===== config.mk =====
export PLATFORM = ihp-sg13g2
export DESIGN_NAME = addsub_sequencer
export DESIGN_NICKNAME = d
export VERILOG_FILES = /design/src/rtl/addsub_sequencer.sv
export SDC_FILE = /design/constraint.sdc
export NUM_CORES = 1
export LEC_CHECK = 0
export BUFFER_PORTS_ARGS = -buffer_cell sg13g2_buf_2
export CAP_MARGIN = 20
export CORE_MARGIN = 30
export CORE_UTILIZATION = 39
export CTS_CLUSTER_SIZE = 5
export DETAILED_ROUTE_END_ITERATION = 16
export PLACE_DENSITY_LB_ADDON = 0.08
export SLEW_MARGIN = 20
export SYNTH_ARGS = -nofsm -noshare
export SYNTH_HDL_FRONTEND = slang
export SYNTH_SLANG_ARGS = --single-unit

===== constraint.sdc =====
create_clock -name clock -period 1.99 [get_ports clock]
set_input_delay 0.0995 -clock clock [delete_from_list [all_inputs] [get_ports clock]]
set_output_delay 0.0995 -clock clock [all_outputs]
set_load 0.01 [all_outputs]

===== src/rtl/addsub_sequencer.sv =====
// ---------------------------------------------------------------------------
// addsub_sequencer
//
// Control FSM for a small 8-bit add/subtract datapath. On an accepted start
// it loads operand A into the accumulator, then applies up to three further
// operands (B, C, D in that order), each added or subtracted as selected by
// `ops`. It then captures the accumulator into `result` and pulses `done`.
// Every LOAD/STEP state holds its datapath selects for STEP_CYCLES clocks.
//
// Parameters
//   STEP_CYCLES  clocks each select setting is held (1..15)
//
// Ports
//   clock        rising-edge clock
//   reset        synchronous, active-low reset
//   start        request a new sequence (sampled only in IDLE)
//   terms[1:0]   number of operands after A (0..3), latched at start
//   ops[2:0]     per-operand op, bit0=B bit1=C bit2=D, 1=add 0=subtract
//   acc_in[7:0]  signed accumulator value fed back from the datapath
//   s0,s1,s2     datapath mux selects (registered)
//   addOrSub     adder control, 1=add 0=subtract (registered)
//   dpDone       datapath freeze, 1 = adder holds (registered)
//   busy         high in LOAD, STEP_* and DONE
//   done         single-cycle completion pulse
//   result[7:0]  signed final accumulator value
//
// Optional feature (macro ADDSUB_SEQ_ABORT_EN)
//   abort        input: abandon a running sequence (LOAD/STEP_* only)
//   aborted      output: single-cycle pulse after an abort is taken
// ---------------------------------------------------------------------------
module addsub_sequencer #(
  parameter int STEP_CYCLES = 2
) (
  input  logic              clock,
  input  logic              reset,
  input  logic              start,
  input  logic [1:0]        terms,
  input  logic [2:0]        ops,
  input  logic signed [7:0] acc_in,
`ifdef ADDSUB_SEQ_ABORT_EN
  input  logic              abort,
  output logic              aborted,
`endif
  output logic              s0,
  output logic              s1,
  output logic              s2,
  output logic              addOrSub,
  output logic              dpDone,
  output logic              busy,
  output logic              done,
  output logic signed [7:0] result
);

  typedef enum logic [2:0] {
    IDLE   = 3'd0,
    LOAD   = 3'd1,
    STEP_B = 3'd2,
    STEP_C = 3'd3,
    STEP_D = 3'd4,
    DONE   = 3'd5
  } state_t;

  localparam logic [3:0] CNT_LAST = 4'(STEP_CYCLES - 1);

  state_t      state_r;
  state_t      next_state_s;
  logic [3:0]  cnt_r;
  logic [1:0]  terms_r;
  logic [2:0]  ops_r;
  logic        last_cycle_s;
  logic        capture_s;
`ifdef ADDSUB_SEQ_ABORT_EN
  logic        abort_hit_s;
`endif

  // Next-state decode; the step chain is cut short by the latched term count.
  always_comb begin
    next_state_s = state_r;
    last_cycle_s = (cnt_r == CNT_LAST);
    case (state_r)
      IDLE: begin
        if (start) begin
          next_state_s = LOAD;
        end else begin
          next_state_s = IDLE;
        end
      end
      LOAD: begin
        if (last_cycle_s) begin
          next_state_s = (terms_r == 2'd0) ? DONE : STEP_B;
        end else begin
          next_state_s = LOAD;
        end
      end
      STEP_B: begin
        if (last_cycle_s) begin
          next_state_s = (terms_r >= 2'd2) ? STEP_C : DONE;
        end else begin
          next_state_s = STEP_B;
        end
      end
      STEP_C: begin
        if (last_cycle_s) begin
          next_state_s = (terms_r == 2'd3) ? STEP_D : DONE;
        end else begin
          next_state_s = STEP_C;
        end
      end
      STEP_D: begin
        if (last_cycle_s) begin
          next_state_s = DONE;
        end else begin
          next_state_s = STEP_D;
        end
      end
      DONE: begin
        // start is deliberately not looked at here; IDLE always follows.
        next_state_s = IDLE;
      end
      default: begin
        next_state_s = IDLE;
      end
    endcase
`ifdef ADDSUB_SEQ_ABORT_EN
    // An abort only matters while the datapath is being sequenced.
    if (abort && (state_r != IDLE) && (state_r != DONE)) begin
      next_state_s = IDLE;
      abort_hit_s  = 1'b1;
    end else begin
      abort_hit_s  = 1'b0;
    end
`endif
    // Capture on the final cycle of the last LOAD/STEP state; an abort
    // redirects to IDLE and so never captures.
    capture_s = (next_state_s == DONE) && (state_r != DONE);
  end

  // FSM state, cycle counter, operand latches and registered outputs.
  always_ff @(posedge clock) begin
    if (!reset) begin
      state_r  <= IDLE;
      cnt_r    <= 4'd0;
      terms_r  <= 2'd0;
      ops_r    <= 3'd0;
      result   <= 8'sd0;
      done     <= 1'b0;
      busy     <= 1'b0;
      s0       <= 1'b1;
      s1       <= 1'b0;
      s2       <= 1'b0;
      addOrSub <= 1'b1;
      dpDone   <= 1'b1;
`ifdef ADDSUB_SEQ_ABORT_EN
      aborted  <= 1'b0;
`endif
    end else begin
      state_r <= next_state_s;

      // Counter restarts on every state entry and idles at zero.
      if ((next_state_s != state_r) || (state_r == IDLE) || (state_r == DONE)) begin
        cnt_r <= 4'd0;
      end else begin
        cnt_r <= cnt_r + 4'd1;
      end

      if ((state_r == IDLE) && start) begin
        terms_r <= terms;
        ops_r   <= ops;
      end else begin
        terms_r <= terms_r;
        ops_r   <= ops_r;
      end

      if (capture_s) begin
        result <= acc_in;
      end else begin
        result <= result;
      end

      done <= (next_state_s == DONE);
      busy <= (next_state_s != IDLE);
`ifdef ADDSUB_SEQ_ABORT_EN
      aborted <= abort_hit_s;
`endif

      // Outputs are decoded from the state being entered, so they switch
      // exactly at entry and stay constant for the whole state.
      case (next_state_s)
        LOAD: begin
          s0 <= 1'b0; s1 <= 1'b0; s2 <= 1'b0; addOrSub <= 1'b1; dpDone <= 1'b1;
        end
        STEP_B: begin
          s0 <= 1'b1; s1 <= 1'b0; s2 <= 1'b0; addOrSub <= ops_r[0]; dpDone <= 1'b0;
        end
        STEP_C: begin
          s0 <= 1'b1; s1 <= 1'b1; s2 <= 1'b0; addOrSub <= ops_r[1]; dpDone <= 1'b0;
        end
        STEP_D: begin
          s0 <= 1'b1; s1 <= 1'b0; s2 <= 1'b1; addOrSub <= ops_r[2]; dpDone <= 1'b0;
        end
        default: begin
          // IDLE and DONE: datapath frozen, neutral selects.
          s0 <= 1'b1; s1 <= 1'b0; s2 <= 1'b0; addOrSub <= 1'b1; dpDone <= 1'b1;
        end
      endcase
    end
  end

endmodule


== Word level (Yosys, flattened, before mapping) ==
Cells that the tools add are included.
Word-level totals
  bits in registers: 27
  input port bits: 16
  word-level logic and storage cells: 52
Cells by class
  $add $sub $neg: 1
  order comparisons: 1
  equality and inequality tests: 14
  muxes and demuxes: 14
  bitwise operators: 1
  reduce and logical (&&, ||, !) cells: 9
Operators by type and width (count)
  $mux W3: 5
  $pmux W3 S5: 1
  $eq A3 B2 Y1 const B: 4
  $eq A3 B3 Y1 const B: 4
  $mux W1: 7
  $eq A3 B1 Y1 const B: 2
  $add A4 B1 Y4 const B: 1
  $eq A4 B1 Y1 const B: 1
  $logic_not A3 Y1: 1
  $ne A3 B3 Y1: 1
  $ne A3 B3 Y1 const B: 1
  $pmux W1 S3: 1
  $reduce_bool A3 Y1: 1
  $reduce_or A3 Y1: 1
  $eq A2 B2 Y1 const B: 1
  $ge A2 B2 Y1 const B: 1
  $logic_and A1 B1 Y1: 2
  $logic_not A2 Y1: 1
  $logic_or A1 B1 Y1: 2
  $reduce_or A2 Y1: 1
  $not A1 Y1: 1

== Longest topological paths before layout ==
Gate-level depths: netlist of run 1.
  depth in word-level cells: 8
  gate-level depth with buffers: 7
  gate-level depth less buffers: 5

== Least setup slack after synthesis of run 1 ==
Ideal clock, no wire load.
  path type: reg-to-reg
  start: register cnt_r[0]
  end: register result[0]
  setup time: 122 ps
  arrival: 927 ps
  slack: 941 ps
  cell stages (with the launch flop): 7
  path buffers: 1
  period minus slack after synthesis: 1049 ps
  cells stage by stage: dfrbpq_1 nor2b_2 nand2_2 a21o_1 a22oi_1 buf_4 mux2_1
On the way
  longest elaborated chain between the ends: 5
  elaborated cells on any way between the ends: 8
Ends and longest elaborated chain
  start: declaration: line 67  | logic [3:0] cnt_r;
  start signal: assignment: line 163  | cnt_r <= cnt_r + 4'd1;
  $eq A4 B1 Y1 *: line 79  | last_cycle_s = (cnt_r == CNT_LAST);
  $mux W1 (tied with other cells): line 110  | if (last_cycle_s) begin
  $pmux W3 S5 *: line 80  | case (state_r)
  $eq A3 B3 Y1 *: line 135  | capture_s = (next_state_s == DONE) && (state_r != DONE);
  $logic_and A1 B1 Y1 *: line 135
  end signal: assignment: line 175  | result <= acc_in;
  end signal: assignment: line 177  | result <= result;
  end: declaration: line 51  | output logic signed [7:0] result
Every way passes the cells marked *; elsewhere a longest branch is shown, timed or not.
A chain may end at the register's enable or synchronous reset.

== Worst setup path in the final report of run 1 ==
  start: register state_r[2]
  end: register result[5]
On the way
  longest elaborated chain between the ends: 4
  elaborated cells on any way between the ends: 9
Ends and longest elaborated chain
  start: declaration: line 65  | state_t state_r;
  start signal: assignment: line 157  | state_r <= next_state_s;
  $eq A3 B3 Y1 (tied with other cells): line 80
  $pmux W3 S5: line 80
  $eq A3 B3 Y1: line 135
  $logic_and A1 B1 Y1 *: line 135
Marked as above.

==> flow_metrics.py, run 1 <==
metrics = {
    "status": {
        "status": "completed",
    },
    "global_routing": {
        "antenna_violations_before_repair": 0,
        "wire_length_of_the_first_global_routing_pass_um": 6900,
        "grt_overflow": 0,
        "grt_pass1_vias": 1028,
        "groute.usage.overall": 0.0326,
        "grt_start_max_net_pins": 9,
    },
    "drt": {
        "routed_wl_um": 4540,
        "drt-vias-per-instance": 5.11,
        "drt-pass1-iter-count": 4,
        "wl_metal2_um": 2490,
        "avgRoutedWirePerCell_um": 22.6,
        "metal3RoutedLength_um": 1940,
        "highest-signal-layer": "Metal4",
        "amount_of_wire_on_metal4_after_detailed_routing_um": 103,
        "vias": 1027,
        "post-route-drc-count": 0,
        "detail_route.iter0.violations": 39,
        "drt.antenna.violating_nets": 0,
    },
    "sta": {
        "finalHoldViolations": 0,
        "holdWs_ns": 0.153,
        "fanout_violations": 0,
        "finalClockSkew_ns": 0.00522,
        "max-slew-margin-rel": 0.809,
        "rsz0062_at_grt": "no",
        "finalSetupViolCount": 0,
        "finalWorstPathRequiredPeriod_ns": 1.42,
        "fin_tns_setup_ns": 0,
        "worst_pin_slew_ns": 0.479,
        "fmax_ghz": 0.704,
        "timing.final.crit_share": 0.713,
        "report.final.slew_viol_count": 0,
    },
    "critical_path": {
        "critical_path.max_fanout": 8,
        "path_class": "reg -> reg",
        "r2r.worst_path.cells": 5,
        "required_ns": 2.07,
        "startpoint_type": "flip-flop",
        "critical_path.max_stage_delay_ns": 0.39,
        "critical_path.reg2reg.endpoint": "result[5]",
        "cp_cell_sequence": "buf_1 -> nand2_1 -> a21o_1 -> a22oi_1 -> mux2_1",
        "regToRegSetupSlack_ns": 0.57,
        "endpoint": "result[5]",
        "slowest_stage": "sg13g2_a22oi_1",
        "worst_ep_arrival_time_ns": 1.50,
        "critical_path.endpoint_type": "flip-flop",
        "rr_startpoint": "state_r[2]",
        "cp_startpoint": "state_r[2]",
    },
    "cells_and_area": {
        "flow.area_growth_from_synthesis_pct": 20.7,
        "antenna_cells": 0,
        "number_of_fill_cells_in_the_layout": 380,
        "final_nets": 218,
        "drive_above_1_share": 0.204,
    },
    "floorplanning": {
        "die_width_um": 140,
        "num_tap_cells": 0,
        "boundaryPins": 31,
        "initial_utilization": 0.394,
        "die_h_um": 140,
        "row_count": 21,
        "floorplan.die_area_um2": 19600,
        "coreArea_um2": 6330,
    },
    "worst_hold_path": {
        "hp-class": "in -> reg",
        "worst_hold_startpoint": "acc_in[1]",
    },
    "power": {
        "power.internal_mw": 0.894,
        "share_seq_of_total_power": 0.715,
        "sw_frac_of_total": 0.162,
        "power_frac_comb": 0.094,
        "max-vdd-ir-drop_mv": 4.71,
        "total_switching_power_mw": 0.173,
        "clock_power_share": 0.191,
        "p_leak_nw": 219,
        "power_density_nw_per_um2": 355,
    },
    "clocking": {
        "clock-sinks": 27,
        "clock_path_buffers": 2,
        "cts_resized": 0,
        "clk_transition_reported_paths_ns": 0.05,
        "cts_buffers": 5,
        "h_tree_level_count": 2,
        "ctsRootBufferMaster": "sg13g2_buf_4",
        "clock_tree_from_tritoncts": "done",
        "worst_skew_pair.late_latency_ns": 0.20,
        "cts_hold_repair.buffers": 0,
        "cts_post_setup_buffers_inserted": 0,
    },
    "placed_design": {
        "dp_hpwl_um": 3790,
        "globalplace.congestion": 0.498,
        "port-buffer-count": 30,
    },
    "synthesis": {
        "syn_area_per_cell_um2": 17.8,
        "dominantRegCellSynth": "sg13g2_dfrbpq_1",
        "synth_comb_area_leader": "simple AND/OR/NAND/NOR gates",
        "synth_warnings": 1,
        "yosys_reg_bits": 27,
        "post_synth_mux_area_share": 0.0946,
        "synthesis.area_um2": 2490,
        "yosys.area_share.simple": 0.258,
        "synth_cell_types": 29,
        "yosysSeqAreaShare": 0.531,
        "post-synth-top-count-cell": "sg13g2_dfrbpq_1",
        "netlist_top_cells_area": "sg13g2_dfrbpq_1 53%, sg13g2_mux2_1 9.5%, sg13g2_and2_1 9.1%",
        "yosys.area.top_type_share": 0.531,
        "synth_xor_area_frac": 0.0175,
        "netlist.top_cell.by_area": "sg13g2_dfrbpq_1",
        "post_synth_inst_count": 140,
        "leading_post_synthesis_cells_by_instance_count": "27 x sg13g2_dfrbpq_1, 25 x sg13g2_and2_1, 13 x sg13g2_mux2_1, 11 x sg13g2_nor2_1, 9 x sg13g2_nand3_1",
        "synth_compound_gate_area_share": 0.0662,
    },
    "flow_run": {
        "cap_violations": 0,
    },
}
## per-layer routing
| metal | global-route usage | vias to the layer above |
|---|---|---|
| Metal5 | 0 | - |
| Metal4 | 0 | 0 |
| Metal3 | 0.0512 | 28 |
| Metal2 | 0.0827 | 412 |
| Metal1 | - | 587 |
## area by class of cell
type,count,area (µm²),share of cell area
clock buffers,5,72.6,0.0241
clock inverters,1,5.44,0.00181
inverters,4,21.8,0.00724
tie cells,27,196,0.0651
multi-input cells,103,1090,0.362
flip-flops and latches,27,1320,0.440
repair buffers,34,301,0.100
## how the worst min path moves through the flow
stage               slack [ns]         to  cells after the start
CTS                       0.15  result[1]                      3
detailed placement        0.31   cnt_r[0]                      1
finish                    0.15  result[1]                      3
floorplan                 0.27   addOrSub                      0
global placement          0.30   cnt_r[0]                      1
global route              0.14  result[1]                      3
## layout by cell type (no fill, tap or decap), drive strengths merged
cell / count
nand2b: 5
nor2b: 4
tiehi: 27
inv: 5
and3: 1
xnor2: 1
and2: 25
nand3: 9
a221oi: 2
or3: 1
or2: 1
dfrbpq: 27
xor2: 2
o21ai: 4
a21oi: 6
nand2: 7
nor3: 2
nor4: 2
buf: 39
nand3b: 1
nor2: 13
a21o: 1
a22oi: 3
mux2: 13
## worst max-delay path: cells and delay by family, from the launching register on
| kind | cells | cell delay [ns] |
|---|---|---|
| AO/OA/AOI/OAI | 2 | 0.54 |
| multiplexers | 1 | 0.25 |
| flip-flops | 1 | 0.23 |
| buffers and inverters | 1 | 0.17 |
| AND/OR/NAND/NOR | 1 | 0.12 |
## cells by family (layout without fill, tap and decap cells)
kind of cell / after synthesis / count (layout)
AOI/OAI and AO/OA: 16 / 16
xor gates and xnor gates: 3 / 3
buffers and inverters: 9 / 44
DFF: 27 / 27
muxes: 13 / 13
other: 1 / 27
and+or+nand+nor: 71 / 71
## power groups by stage
stage	registers [mW]	logic (mW)	clock network [mW]
4_1_cts	0.763	0.0998	0.214
3_5_place_dp	0.773	0.0994	0
3_3_place_gp	0.772	0.0982	0
6_report	0.763	0.100	0.204
5_1_grt	0.764	0.110	0.234
2_1_floorplan	0.772	0.0683	0
## registers in the layout, indices dropped and copies added, names as in the netlist, 2 cells and up
| signal | count |
|---|---|
| cnt_r | 4 |
| state_r | 3 |
| terms_r | 2 |
| ops_r | 3 |
| result | 8 |
## stage by stage
step | utilization | instances | worst slack [ns] | power, mW | area, µm²
detailed placement | 0.463 | 195 | 0.553 | 0.873 | 2930
global route | 0.476 | 201 | 0.461 | 1.11 | 3010
CTS | 0.476 | 201 | 0.526 | 1.08 | 3010
floorplan | - | 166 | 0.941 | 0.840 | 2680
global placement | 0.463 | 195 | 0.597 | 0.871 | 2930
finish | 0.476 | 201 | 0.570 | 1.07 | 3010
(Power assumes the default switching activity.)
==> run 2: changes to the inputs <==
==> constraint.sdc (replaced) <==
create_clock -name clock -period 1.35 [get_ports clock]
set_input_delay 0.0675 -clock clock [delete_from_list [all_inputs] [get_ports clock]]
set_output_delay 0.0675 -clock clock [all_outputs]
set_load 0.01 [all_outputs]
==> flow_metrics.py, run 2 (same netlist as run 1, synthesis figures left out) <==
metrics = {
    "clocking": {
        "cts_resized": 0,
        "cts_buffers": 5,
        "h_tree_level_count": 2,
        "clk_transition_reported_paths_ns": 0.05,
        "clock-sinks": 27,
        "ctsRootBufferMaster": "sg13g2_buf_4",
        "worst_skew_pair.late_latency_ns": 0.19,
        "clock_tree_from_tritoncts": "done",
        "clock_path_buffers": 2,
        "cts_post_setup_buffers_inserted": 0,
        "cts_hold_repair.buffers": 0,
    },
    "critical_path": {
        "regToRegSetupSlack_ns": 0.14,
        "critical_path.max_stage_delay_ns": 0.25,
        "required_ns": 1.43,
        "worstPathBufferInverterCount": 1,
        "path_class": "reg -> reg",
        "cp_cell_sequence": "nor2_2 -> nand2_1 -> a21o_1 -> a22oi_1 -> buf_2 -> mux2_1",
        "critical_path.endpoint_type": "flip-flop",
        "startpoint_type": "flip-flop",
        "critical_path.max_fanout": 8,
        "worst_path_top_cell_family_by_delay": "simple AND/OR/NAND/NOR gates",
        "slowest_stage": "sg13g2_dfrbpq_1",
        "worst_ep_arrival_time_ns": 1.29,
    },
    "sta": {
        "fmax_ghz": 0.828,
        "post-route-worst-setup-slack_ns": 0.142,
        "fin_tns_setup_ns": 0,
        "finalClockSkew_ns": 0.00720,
        "worst_pin_slew_ns": 0.185,
        "finalWorstPathRequiredPeriod_ns": 1.21,
        "max-slew-margin-rel": 0.926,
        "timing.final.crit_share": 0.895,
        "holdWs_ns": 0.124,
        "finalSetupViolCount": 0,
        "finalHoldViolations": 0,
        "fanout_violations": 0,
        "rsz0062_at_grt": "no",
        "report.final.slew_viol_count": 0,
    },
    "global_routing": {
        "groute.usage.overall": 0.0336,
        "grt_pass1_vias": 1125,
        "grt_start_max_net_pins": 9,
        "antenna_violations_before_repair": 0,
        "wire_length_of_the_first_global_routing_pass_um": 7140,
        "grt_overflow": 0,
    },
    "cells_and_area": {
        "layout.area.seq_um2": 1320,
        "flow.area_growth_from_synthesis_pct": 21.6,
        "final_nets": 221,
        "multi_input_area_um2": 1090,
        "finish.cell_count_without_fillers": 204,
        "number_of_fill_cells_in_the_layout": 387,
        "design_area_um2": 3030,
        "reg_top3": "result (8), cnt_r (4)",
        "antenna_cells": 0,
        "registers.top_by_ff_count": "result",
        "drive_above_1_share": 0.206,
        "largest_reg_flops": 8,
        "final_cell_mix": "31 x sg13g2_buf_2, 27 x sg13g2_dfrbpq_1, 27 x sg13g2_tiehi",
        "most_common_library_cell_in_the_layout_ignoring_fill_and_taps": "sg13g2_buf_2",
        "fraction_of_the_core_area_covered_by_cells_at_the_end_of_the_flow": 0.479,
    },
    "drt": {
        "drt.antenna.violating_nets": 0,
        "metal3RoutedLength_um": 1980,
        "vias": 1048,
        "drt-pass1-iter-count": 4,
        "amount_of_wire_on_metal4_after_detailed_routing_um": 65,
        "drt-vias-per-instance": 5.14,
        "routed_wl_um": 4500,
        "detail_route.iter0.violations": 62,
        "post-route-drc-count": 0,
        "wl_metal2_um": 2460,
        "avgRoutedWirePerCell_um": 22.1,
    },
    "placed_design": {
        "detailed_place.area_um2": 2950,
        "numPlacedInstances": 198,
        "port-buffer-count": 30,
        "globalplace.congestion": 0.499,
        "dp_hpwl_um": 3730,
        "place_worst_setup_slack_ns": 0.166,
    },
    "floorplanning": {
        "initial_utilization": 0.394,
        "floorplan.die_area_um2": 19600,
        "die_width_um": 140,
        "boundaryPins": 31,
        "num_tap_cells": 0,
        "coreArea_um2": 6330,
        "die_h_um": 140,
        "row_count": 21,
    },
    "power": {
        "clock_power_share": 0.195,
        "total_switching_power_mw": 0.260,
        "power.internal_mw": 1.32,
        "totalPowerFinal_mw": 1.58,
        "max-vdd-ir-drop_mv": 3.92,
        "share_seq_of_total_power": 0.712,
        "power_frac_comb": 0.093,
        "sw_frac_of_total": 0.164,
        "p_leak_nw": 216,
        "power_density_nw_per_um2": 521,
    },
    "flow_run": {
        "cap_violations": 0,
    },
    "status": {
        "status": "completed",
    },
    "worst_hold_path": {
        "hp-class": "in -> reg",
    },
}
[run 2: power by group through the flow]
stage               Sequential [mW]  Clock [mW]  Combinational (mW)
global route                   1.13       0.350               0.165
CTS                            1.12       0.320               0.148
global placement               1.14           0               0.146
detailed placement             1.14           0               0.147
floorplan                      1.14           0               0.101
finish                         1.12       0.308               0.147
[run 2: layout make-up]
class	instances	area share
clock buffer	5	0.0239
clock inverter	1	0.00180
inverter	4	0.00718
multi-input combinational	103	0.359
sequential	27	0.436
tie	27	0.0646
timing repair buffer	37	0.107
[run 2: worst min-delay path: cells and delay by family]
kind,cells,cell delay [ns]
buffers and inverters,1,0.06
muxes,1,0.10
and+or+nand+nor,1,0.06
[run 2: final timing paths]
path               from        end  depth (start not counted)
max reg2reg  state_r[0]  result[7]                          6
min reg2reg    cnt_r[0]   cnt_r[0]                          1
max          state_r[0]  result[7]                          6
min           acc_in[3]  result[3]                          3
[run 2: per-layer routing]
metal   up-vias  track usage  part of all wire
Metal5        -            0                 0
Metal2      446       0.0841              0.55
Metal4        0            0             0.014
Metal3        8       0.0537              0.44
Metal1      594            -                 -
